$ cat src/rtl/cpu_types_pkg.sv
// Shared CPU types: data word, register index and the memory-stage FSM states.
package cpu_types_pkg;

  typedef logic [31:0] word_t;
  typedef logic [4:0]  regbits_t;

  typedef enum logic {
    RUN    = 1'b0,
    HALTED = 1'b1
  } memstage_state_t;

  // Width of the stall watchdog counter.
  localparam int WD_CNT_W = 16;

endpackage

$ cat src/rtl/memwb_reg.sv
// MEM/WB pipeline register.
// A bubble clears the write-enable, register index and data.
// The halt flag is only updated on non-bubble loads, so it is held through bubbles.
module memwb_reg
  import cpu_types_pkg::*;
(
  input  logic     clk_i,
  input  logic     rst_i,
  input  logic     bubble_i,
  input  logic     wen_i,
  input  regbits_t wsel_i,
  input  word_t    wdat_i,
  input  logic     halt_i,
  output logic     wb_wen_o,
  output regbits_t wb_wsel_o,
  output word_t    wb_wdat_o,
  output logic     wb_halt_o
);

  logic     wen_q, wen_d;
  regbits_t wsel_q, wsel_d;
  word_t    wdat_q, wdat_d;
  logic     halt_q, halt_d;

  // Next-state selection: bubble or the incoming stage contents.
  always_comb begin
    wen_d  = wen_i;
    wsel_d = wsel_i;
    wdat_d = wdat_i;
    halt_d = halt_i;
    if (bubble_i) begin
      wen_d  = 1'b0;
      wsel_d = '0;
      wdat_d = '0;
      halt_d = halt_q;
    end
  end

  // Latch register with asynchronous clear.
  always_ff @(posedge clk_i or posedge rst_i) begin
    if (rst_i) begin
      wen_q  <= 1'b0;
      wsel_q <= '0;
      wdat_q <= '0;
      halt_q <= 1'b0;
    end else begin
      wen_q  <= wen_d;
      wsel_q <= wsel_d;
      wdat_q <= wdat_d;
      halt_q <= halt_d;
    end
  end

  assign wb_wen_o  = wen_q;
  assign wb_wsel_o = wsel_q;
  assign wb_wdat_o = wdat_q;
  assign wb_halt_o = halt_q;

endmodule

$ cat src/rtl/memory_stage.sv
// Memory stage: dcache request/dhit handshake, branch/jump redirect,
// stall generation and the MEM/WB latch.
// Optional stall watchdog compiled in with `define MEMSTAGE_WATCHDOG_EN.
module memory_stage
  import cpu_types_pkg::*;
#(
  parameter int WATCHDOG_LIMIT = 1024
) (
  input  logic     CLK,
  input  logic     RST,
  input  word_t    outputo,
  input  logic     zeroo,
  input  word_t    wdato,
  input  logic     dWENo,
  input  logic     dRENo,
  input  logic     WENo,
  input  word_t    wselo,
  input  logic     write_sigo,
  input  logic     halto,
  input  logic     beqo,
  input  logic     bneo,
  input  logic     jsigo,
  input  logic     jrsigo,
  input  word_t    pcAddrOuto,
  input  word_t    brvalo,
  input  word_t    laddro,
  input  logic     flush,
  input  logic     dhit,
  input  word_t    dmemload,
  output logic     dmemREN,
  output logic     dmemWEN,
  output word_t    dmemaddr,
  output word_t    dmemstore,
  output logic     mem_stall,
  output logic     pc_redirect,
  output word_t    pc_target,
  output logic     wb_WEN,
  output regbits_t wb_wsel,
  output word_t    wb_wdat,
  output logic     wb_halt,
  output logic     mem_err
);

  memstage_state_t state_q;
  logic            run;
  logic            taken;
  logic            bubble;
  word_t           wb_data;
  logic            unused_bits;

  // RST gates the run qualifier directly so requests drop without waiting for an edge.
  assign run = (state_q == RUN) & ~RST;

  assign dmemREN   = dRENo & ~flush & run;
  assign dmemWEN   = dWENo & ~flush & run;
  assign dmemaddr  = outputo;
  assign dmemstore = wdato;
  assign mem_stall = (dmemREN | dmemWEN) & ~dhit;

  assign taken       = (beqo & zeroo) | (bneo & ~zeroo);
  assign pc_redirect = (taken | jsigo | jrsigo) & ~flush & run;
  assign pc_target   = taken ? brvalo : laddro;

  // Writeback data priority: load data, then link value, then ALU result.
  always_comb begin
    wb_data = outputo;
    if (dRENo)           wb_data = dmemload;
    else if (write_sigo) wb_data = pcAddrOuto;
  end

  // Once halted the stage only ever emits bubbles.
  assign bubble = flush | mem_stall | (state_q == HALTED);

  // RUN -> HALTED when a halt leaves the stage; only reset returns to RUN.
  always_ff @(posedge CLK or posedge RST) begin
    if (RST) begin
      state_q <= RUN;
    end else begin
      case (state_q)
        RUN:     if (halto && !flush && !mem_stall) state_q <= HALTED;
        HALTED:  state_q <= HALTED;
        default: state_q <= RUN;
      endcase
    end
  end

  memwb_reg u_memwb (
    .clk_i     (CLK),
    .rst_i     (RST),
    .bubble_i  (bubble),
    .wen_i     (WENo),
    .wsel_i    (wselo[4:0]),
    .wdat_i    (wb_data),
    .halt_i    (halto),
    .wb_wen_o  (wb_WEN),
    .wb_wsel_o (wb_wsel),
    .wb_wdat_o (wb_wdat),
    .wb_halt_o (wb_halt)
  );

`ifdef MEMSTAGE_WATCHDOG_EN
  localparam logic [WD_CNT_W-1:0] WD_LIMIT = WD_CNT_W'(WATCHDOG_LIMIT);

  logic [WD_CNT_W-1:0] wd_cnt_q, wd_cnt_d;
  logic                mem_err_q;

  // Count consecutive stall cycles, saturating at the limit.
  always_comb begin
    wd_cnt_d = '0;
    if (mem_stall) begin
      wd_cnt_d = (wd_cnt_q == WD_LIMIT) ? wd_cnt_q : wd_cnt_q + 1'b1;
    end
  end

  // Counter register and sticky error flag.
  always_ff @(posedge CLK or posedge RST) begin
    if (RST) begin
      wd_cnt_q  <= '0;
      mem_err_q <= 1'b0;
    end else begin
      wd_cnt_q <= wd_cnt_d;
      if (wd_cnt_d == WD_LIMIT) mem_err_q <= 1'b1;
    end
  end

  assign mem_err     = mem_err_q;
  assign unused_bits = ^wselo[31:5];
`else
  assign mem_err     = 1'b0;
  assign unused_bits = (^wselo[31:5]) ^ (WATCHDOG_LIMIT == 0);
`endif

endmodule

$ cat config.mk
export PLATFORM = asap7
export DESIGN_NAME = memory_stage
export DESIGN_NICKNAME = d
export VERILOG_FILES = /design/src/rtl/cpu_types_pkg.sv /design/src/rtl/memwb_reg.sv /design/src/rtl/memory_stage.sv
export SDC_FILE = /design/constraint.sdc
export NUM_CORES = 1
export LEC_CHECK = 0
export BUFFER_PORTS_ARGS = -buffer_cell BUFx2_ASAP7_75t_R
export CORE_AREA = 1 1 12 12.2
export CORNER = BC
export CTS_CLUSTER_SIZE = 16
export DETAILED_ROUTE_END_ITERATION = 10
export DIE_AREA = 0 0 13 13.2
export GPL_TIMING_DRIVEN = 0
export PLACE_DENSITY = 0.88
export SLEW_MARGIN = 5
export SYNTH_ARGS = -nofsm -noshare
export SYNTH_HDL_FRONTEND = slang
export SYNTH_SLANG_ARGS = --single-unit
$ cat constraint.sdc
# times in ps, capacitances in fF
create_clock -name CLK -period 500 [get_ports CLK]
set_input_delay 50 -clock CLK [delete_from_list [all_inputs] [get_ports CLK]]
set_output_delay 50 -clock CLK [all_outputs]
set_load 2 [all_outputs]
$ cat asap7_excerpts/config.mk
# Excerpt of asap7/config.mk
# A value set with ?= is a default, which the design's own settings replace.
export DONT_USE_CELLS          = *x1p*_ASAP7* *xp*_ASAP7*
export DONT_USE_CELLS          += SDF* ICG*
export IO_PLACER_H             ?= M4
export IO_PLACER_V             ?= M5
export PLACE_DENSITY ?= 0.60
export MIN_ROUTING_LAYER       ?= M2
export MIN_CLK_ROUTING_LAYER   ?= M4
export MAX_ROUTING_LAYER       ?= M7
$ cat asap7_excerpts/tech.lef
# Excerpt of asap7/lef/asap7_tech_1x_201209.lef
LAYER M1
  TYPE ROUTING ;
  DIRECTION VERTICAL ;
  PITCH 0.036 ;
  WIDTH 0.018 ;
END M1
LAYER M2
  TYPE ROUTING ;
  DIRECTION HORIZONTAL ;
  WIDTH 0.018 ;
  PITCH 0.045 0.036 ;
END M2
LAYER M3
  TYPE ROUTING ;
  DIRECTION VERTICAL ;
  PITCH 0.036 ;
  WIDTH 0.018 ;
END M3
LAYER M4
  TYPE ROUTING ;
  DIRECTION HORIZONTAL ;
  PITCH 0.048 ;
  WIDTH 0.024 ;
END M4
LAYER M5
  TYPE ROUTING ;
  DIRECTION VERTICAL ;
  PITCH 0.048 ;
  WIDTH 0.024 ;
END M5
LAYER M6
  TYPE ROUTING ;
  DIRECTION HORIZONTAL ;
  PITCH 0.064 ;
  WIDTH 0.032 ;
END M6
LAYER M7
  TYPE ROUTING ;
  DIRECTION VERTICAL ;
  PITCH 0.064 ;
  WIDTH 0.032 ;
  TYPE ROUTING ;
  DIRECTION VERTICAL ;
END M7
# Excerpt of asap7/lef/asap7sc7p5t_28_R_1x_220121a.lef
SITE asap7sc7p5t
  CLASS CORE ;
  SIZE 0.054 BY 0.270 ;
END asap7sc7p5t
$ cat asap7_excerpts/setRC.tcl
# Excerpt of asap7/setRC.tcl
# Resistance in kohm and capacitance in fF, per um of wire. Final timing uses extracted values instead.
set_layer_rc -layer M2 -resistance 4.62311E-02 -capacitance 1.84542E-01
set_layer_rc -layer M3 -resistance 3.63251E-02 -capacitance 1.53955E-01
set_layer_rc -layer M4 -resistance 2.03083E-02 -capacitance 1.89434E-01
set_layer_rc -layer M5 -resistance 1.93005E-02 -capacitance 1.71593E-01
set_layer_rc -layer M6 -resistance 1.18619E-02 -capacitance 1.76146E-01
set_layer_rc -layer M7 -resistance 1.25311E-02 -capacitance 1.47030E-01
set_wire_rc -signal -resistance 3.23151E-02 -capacitance 1.73323E-01
set_wire_rc -clock -resistance 5.13971E-02 -capacitance 1.44549E-01
$ cat asap7_excerpts/cells.lib
/* Parts of the Liberty data used for synthesis and timing (excerpt, values as in the source).
   Cells: for some kinds of gate, the type with the most instances after synthesis. Some cells of
   the worst setup path after layout are included. Delay tables are given for some arcs of that
   path, cut to the rows and columns near its slews and loads. Units and nominal conditions, the
   same in each file, are given once. Other cells, attributes and tables are omitted. */
/* asap7/lib/NLDM/asap7sc7p5t_AO_RVT_FF_nldm_211120.lib.gz */
library (asap7sc7p5t_AO_RVT_FF_nldm_211120) {
  delay_model : table_lookup;
  capacitive_load_unit (1,ff);
  leakage_power_unit : "1pW";
  time_unit : "1ps";
  voltage_unit : "1V";
  input_threshold_pct_fall : 50;
  input_threshold_pct_rise : 50;
  nom_temperature : 0;
  nom_voltage : 0.77;
  output_threshold_pct_fall : 50;
  output_threshold_pct_rise : 50;
  slew_lower_threshold_pct_fall : 10;
  slew_lower_threshold_pct_rise : 10;
  slew_upper_threshold_pct_fall : 90;
  slew_upper_threshold_pct_rise : 90;
  operating_conditions (PVT_0P77V_0C) {
    process : 1;
    temperature : 0;
    voltage : 0.77;
  }
  cell (AO21x1_ASAP7_75t_R) {
    area : 0.08748;
    leakage_power () {
      value : 82.0151;
    }
    pin (Y) {
      direction : output;
      function : "(A1 * A2) + (B)";
      max_capacitance : 46.08;
    }
    pin (A1) {
      direction : input;
      capacitance : 0.620008;
    }
    pin (A2) {
      direction : input;
      capacitance : 0.634173;
    }
    pin (B) {
      direction : input;
      capacitance : 0.634463;
    }
  }
}
/* asap7/lib/NLDM/asap7sc7p5t_INVBUF_RVT_FF_nldm_220122.lib.gz */
library (asap7sc7p5t_INVBUF_RVT_FF_nldm_211120) {
  lu_table_template (delay_template_7x7_x1) {
    variable_1 : input_net_transition;
    variable_2 : total_output_net_capacitance;
  }
  cell (BUFx2_ASAP7_75t_R) {
    area : 0.0729;
    leakage_power () {
      value : 86.9786;
    }
    pin (Y) {
      direction : output;
      function : "A";
      max_capacitance : 92.16;
      timing () {
        related_pin : "A";
        timing_sense : positive_unate;
        timing_type : combinational;
        cell_rise (delay_template_7x7_x1) {
          index_1 ("5, 10");
          index_2 ("1.44, 2.88");
          values ( \
            "12.833, 15.1458", \
            "14.375, 16.6819" \
          );
        }
        cell_fall (delay_template_7x7_x1) {
          index_1 ("5, 10");
          index_2 ("1.44, 2.88, 5.76");
          values ( \
            "13.3951, 15.6055, 19.421", \
            "15.033, 17.2451, 21.0313" \
          );
        }
      }
    }
    pin (A) {
      direction : input;
      capacitance : 0.577042;
    }
  }
  cell (INVx1_ASAP7_75t_R) {
    area : 0.04374;
    leakage_power () {
      value : 32.6162;
    }
    pin (Y) {
      direction : output;
      function : "!A";
      max_capacitance : 46.08;
      timing () {
        related_pin : "A";
        timing_sense : negative_unate;
        timing_type : combinational;
        cell_rise (delay_template_7x7_x1) {
          index_1 ("5, 10, 20");
          index_2 ("23.04, 46.08");
          values ( \
            "63.8098, 124.057", \
            "65.3812, 125.717", \
            "68.7532, 129.057" \
          );
        }
      }
    }
    pin (A) {
      direction : input;
      capacitance : 0.683716;
    }
  }
}
/* asap7/lib/NLDM/asap7sc7p5t_SIMPLE_RVT_FF_nldm_211120.lib.gz */
library (asap7sc7p5t_SIMPLE_RVT_FF_nldm_250407) {
  lu_table_template (delay_template_7x7) {
    variable_1 : input_net_transition;
    variable_2 : total_output_net_capacitance;
  }
  cell (AND2x2_ASAP7_75t_R) {
    area : 0.08748;
    cell_leakage_power : 91.3895;
    leakage_power () {
      value : 91.3895;
    }
    pin (Y) {
      direction : output;
      function : "(A * B)";
      max_capacitance : 92.16;
      timing () {
        related_pin : "B";
        timing_sense : positive_unate;
        timing_type : combinational;
        cell_rise (delay_template_7x7) {
          index_1 ("10, 20, 40");
          index_2 ("1.44, 2.88, 5.76");
          values ( \
            "16.0074, 18.5079, 22.8394", \
            "18.674, 21.1732, 25.5252", \
            "22.2, 24.7497, 29.1523" \
          );
        }
      }
    }
    pin (A) {
      direction : input;
      capacitance : 0.565527;
    }
    pin (B) {
      direction : input;
      capacitance : 0.577011;
    }
  }
  cell (AND3x1_ASAP7_75t_R) {
    area : 0.08748;
    pin (Y) {
      direction : output;
      function : "(A * B * C)";
      max_capacitance : 46.08;
      timing () {
        related_pin : "C";
        timing_sense : positive_unate;
        timing_type : combinational;
        cell_rise (delay_template_7x7) {
          index_1 ("160, 320");
          index_2 ("1.44, 2.88");
          values ( \
            "29.9648, 34.7576", \
            "34.7351, 39.9432" \
          );
        }
      }
    }
    pin (A) {
      direction : input;
      capacitance : 0.653322;
    }
    pin (B) {
      direction : input;
      capacitance : 0.612447;
    }
    pin (C) {
      direction : input;
      capacitance : 0.645417;
    }
  }
}
/* asap7/lib/NLDM/asap7sc7p5t_SEQ_RVT_FF_nldm_220123.lib */
library (asap7sc7p5t_SEQ_RVT_FF_nldm_220123) {
  cell (DFFASRHQNx1_ASAP7_75t_R) {
    area : 0.37908;
    leakage_power () {
      value : 190.671;
    }
    pin (QN) {
      direction : output;
      function : "IQN";
      max_capacitance : 46.08;
    }
    pin (CLK) {
      direction : input;
      capacitance : 0.503152;
    }
    pin (D) {
      direction : input;
      capacitance : 0.623429;
    }
    pin (RESETN) {
      direction : input;
      capacitance : 0.802909;
    }
    pin (SETN) {
      direction : input;
      capacitance : 1.16446;
    }
    ff (IQN,IQNN) {
      clear : "!SETN";
      clocked_on : "CLK";
      next_state : "!D";
      preset : "!RESETN";
    }
  }
}
; ---- Use of the excerpt's cells after synthesis
[synth_cell_usage]
columns = cell, n, area_um2
row1 = BUFx2, 77, 5.613
row2 = AND2x2, 74, 6.474
row3 = AO21x1, 65, 5.686
row4 = INVx1, 44, 1.925
row5 = DFFASRHQNx1, 40, 15.163
row6 = AND3x1, 2, 0.175
row7 = other types (13), 88, 9.171
row8 = all cells, 390, 44.207

; ---- Slew, load and delay along the final worst setup path
; Extracted parasitics: loads include the wires, and delays are computed at the effective capacitance, not at the whole load.
[layout_path_start]
kind = input -> output
input_arrival_ps = 50.0
[layout_arcs]
columns = cell, pins, edges, input_wire_delay_ps, in_slew_ps, load_fF, cell_delay_ps, t_out_ps
row1 = BUFx2, A to Y, fall to fall, 0.1, 0.2, 1.33, 11.6, 61.7
row2 = INVx1, A to Y, fall to rise, 0.0, 6.7, 38.40, 94.0, 155.8
row3 = AND3x1, C to Y, rise to rise, 3.0, 251.5, 2.58, 36.6, 195.4
row4 = AND2x2, B to Y, rise to rise, 0.1, 23.3, 0.91, 18.3, 213.9
row5 = BUFx2, A to Y, rise to rise, 0.1, 7.1, 2.78, 15.4, 229.4
[layout_capture]
arrival_time_ps = 230.0
required_time_ps = 450.0
slack_ps = 220.0

==> reports/summary.txt <==
Status -> finished clean
Yosys reg bits -> 40
H-tree depth -> 2
Leakage power total -> 42.8 nW
Routed WL -> 1500 um
Min Tclk post-route -> 280 ps
Post-CTS Resized -> 0
Kind of critical path -> input port to primary output
Post-synthesis adder-cell area fraction -> 0%
Maximum fanout along the worst path -> 41
Pre-Repair DR Iteration Count -> 4
R2r setup slk -> 348 ps
Clock Root Buffer -> BUFx4
Largest net degree at the start of global routing -> 42
Post-CTS Setup Bufs -> 0
Clock Skews -> 2.72 ps
Mean post-synth cell area -> 0.113 um^2
Yosys Warn Count -> 1
Area delta synth->final -> 63.1%
Number of non-filler instances in the completed layout -> 835
Mapped Area -> 44.2 um^2
Seq/Total Area, Yosys -> 34.3%
Worst Path Buf+Inv -> 3
N_diodes -> 0
Crit path top cell by count -> BUFx2
Clock latency on the worst-skew pair -> 42 ps
Instance count on the critical path -> 5
Wire per inst -> 1.79 um
Int Power -> 0.176 mW
Post-CTS Hold Fix Bufs -> 0
First-pass GRT wire length -> 2250 um
DP HPWL -> 1350 um
Arrival time worst endpoint -> 230 ps
XOR/XNOR share of the synthesized area -> 0%
Crit path launch type -> input port
Clk buf depth -> 2
GR Util All Layers -> 10.3%
Unrepaired setup endpoints after global routing -> false
R2R cell count -> 4
Final cycle utilization of the critical path -> 56.0%
Fin nets -> 990
Power density over the cells -> 3780 mW/mm^2
Hold Path Stages -> 2
Comb power frac -> 49.9%
Distinct cells, synth -> 19
Initial core utilization -> 36.4%
Total gr overflow -> 0
Full die area -> 172 um^2
Site Rows -> 41
Worst-path cell chain -> BUFx2 > INVx1 > AND3x1 > AND2x2 > BUFx2
Hold Crit Class -> input port to flop
Worst EP required -> 450 ps
RR Endpoint -> u_memwb.wb_halt_o
Power consumption -> 0.272 mW
Via total after detailed routing -> 4661
Post-DRT Antenna Nets -> 0
F_max -> 3570 MHz
Crit. Startpoint -> RST
Core Region -> 121 um^2
TNS Setup -> 0 ps
Residual DRC -> 0
Endpoints failing hold -> 0
Sw Ratio -> 35.5%
Largest family of logic cells by synthesized area -> simple AND/OR/NAND/NOR gates
Complex-gate fraction of the synthesized area -> 22.3%
CP peak stage delay -> 94 ps
Highest-delay cell along the critical path -> INVx1
CP top delay family -> buffers and inverters
Sequential fraction of design power -> 24.0%
DR iter-0 viols -> 85
Total of max-cap violations -> 0
R2r startpoint -> state_q
Worst slew margin -> 19.3%
# clock sinks -> 40
Ports -> 378
Critical path endpoint -> dmemREN
Clock Pin Slew Worst Setup and Hold Paths -> 18 ps
CTS tree -> done
Worst Hold Slack -> 18.0 ps
Post-synthesis simple-gate area fraction -> 22.6%
Placed insts -> 827
Vias per cell -> 5.58
Clock power share -> 26.2%
Pins Over Slew Limit -> 0
Layout cell share with drive strength beyond 1 -> 73.6%
Die width -> 13 um
Worst-margin pin slew -> 258 ps
Sw power -> 0.0967 mW
Port Buffer Count -> 316
Syn Inst Count -> 390
Total CTS buffers -> 5
Die H -> 13.2 um
Element type at the critical path end -> primary output
Final Wtd Congestion -> 0.617
Worst vdd ir -> 2550 uV
Vias in the first global route -> 4812
Setup violators final -> 0
-- worst min-delay path by stage --
stage                  start              endpoint  slack (ps)
finish              wselo[2]  u_memwb.wb_wsel_o[2]          18
global route        wselo[2]  u_memwb.wb_wsel_o[2]          16
CTS                 wselo[2]  u_memwb.wb_wsel_o[2]          17
detailed placement   state_q               state_q          41
global placement     state_q               state_q          41
floorplan            state_q               state_q          39
-- cells in the mapped netlist --
library cell / count / area (um^2)
AO21x1: 65 / 5.69
NAND2x1: 2 / 0.175
TIEHIx1: 1 / 0.0437
AND2x2: 74 / 6.47
INVx1: 44 / 1.92
AND3x1: 2 / 0.175
OA21x2: 1 / 0.102
OR3x1: 1 / 0.0875
TIELOx1: 1 / 0.0437
INVx2: 1 / 0.0583
OR2x2: 33 / 2.89
OAI21x1: 1 / 0.117
DFFASRHQNx1: 40 / 15.2
BUFx4f: 3 / 0.350
BUFx2: 77 / 5.61
BUFx6f: 8 / 1.17
OA211x2: 33 / 3.85
AOI21x1: 1 / 0.117
NOR2x1: 2 / 0.175
-- cell families after synthesis --
| family | count (synthesis) |
|---|---|
| simple gates | 114 |
| buf+inv | 133 |
| other cells | 2 |
| compound gates | 101 |
| flops | 40 |
-- per-stage QoR --
step | instance area (um^2) | utilization (%) | setup WS (ps)
2_1_floorplan | 45.9 | - | 261
3_5_place_dp | 71.3 | 58.8 | 210
3_3_place_gp | 71.3 | 58.8 | 211
5_1_grt | 72.1 | 59.4 | 205
6_report | 72.1 | 59.4 | 220
4_1_cts | 72.1 | 59.4 | 210
-- placed cells by master, fill, tap and decap left out, drive strengths merged --
cell type	n
BUF	410
AND2	74
AO21	65
INV	47
DFFASRHQN	40
TIEHI	40
OR2	33
OA211	33
NOR2	2
NAND2	2
AND3	2
OA21	1
AOI21	1
OR3	1
OAI21	1
TIELO	1
-- power groups by stage --
| stage | Sequential [mW] | Clock [mW] | Combinational [mW] |
|---|---|---|---|
| 4_1_cts | 0.0653 | 0.0724 | 0.137 |
| 3_3_place_gp | 0.0674 | 0 | 0.136 |
| 3_5_place_dp | 0.0674 | 0 | 0.136 |
| 6_report | 0.0653 | 0.0712 | 0.136 |
| 2_1_floorplan | 0.0674 | 0 | 0.0762 |
| 5_1_grt | 0.0652 | 0.0767 | 0.142 |
-- final cells by class --
class | instances | area (um^2)
repair buffers | 316 | 23.0
clock inverters | 2 | 0.190
clock buffers | 6 | 0.583
plain buffers | 88 | 7.13
fillers | 712 | 49.2
tie cells | 41 | 1.79
flip-flops and latches | 40 | 15.2
well taps | 82 | 2.39
multi-input cells | 215 | 19.8
inverters | 45 | 1.98
-- sequential cells by signal (all words and copies together), names as in the netlist --
name / cells
state_q: 1
u_memwb.wb_halt_o: 1
u_memwb.wb_wdat_o: 32
u_memwb.wb_wen_o: 1
u_memwb.wb_wsel_o: 5
-- layer usage --
layer	track usage (%)	wire length [um]	vias to the layer above	part of all wire, %
M6	0	0	0	0
M2	17.8	425	2119	28
M5	7.83	189	2	13
M3	18.0	596	488	40
M1	-	-	1854	-
M4	8.23	287	198	19
M7	0	0	-	0
Note: power is estimated with default switching activity, not from simulation.
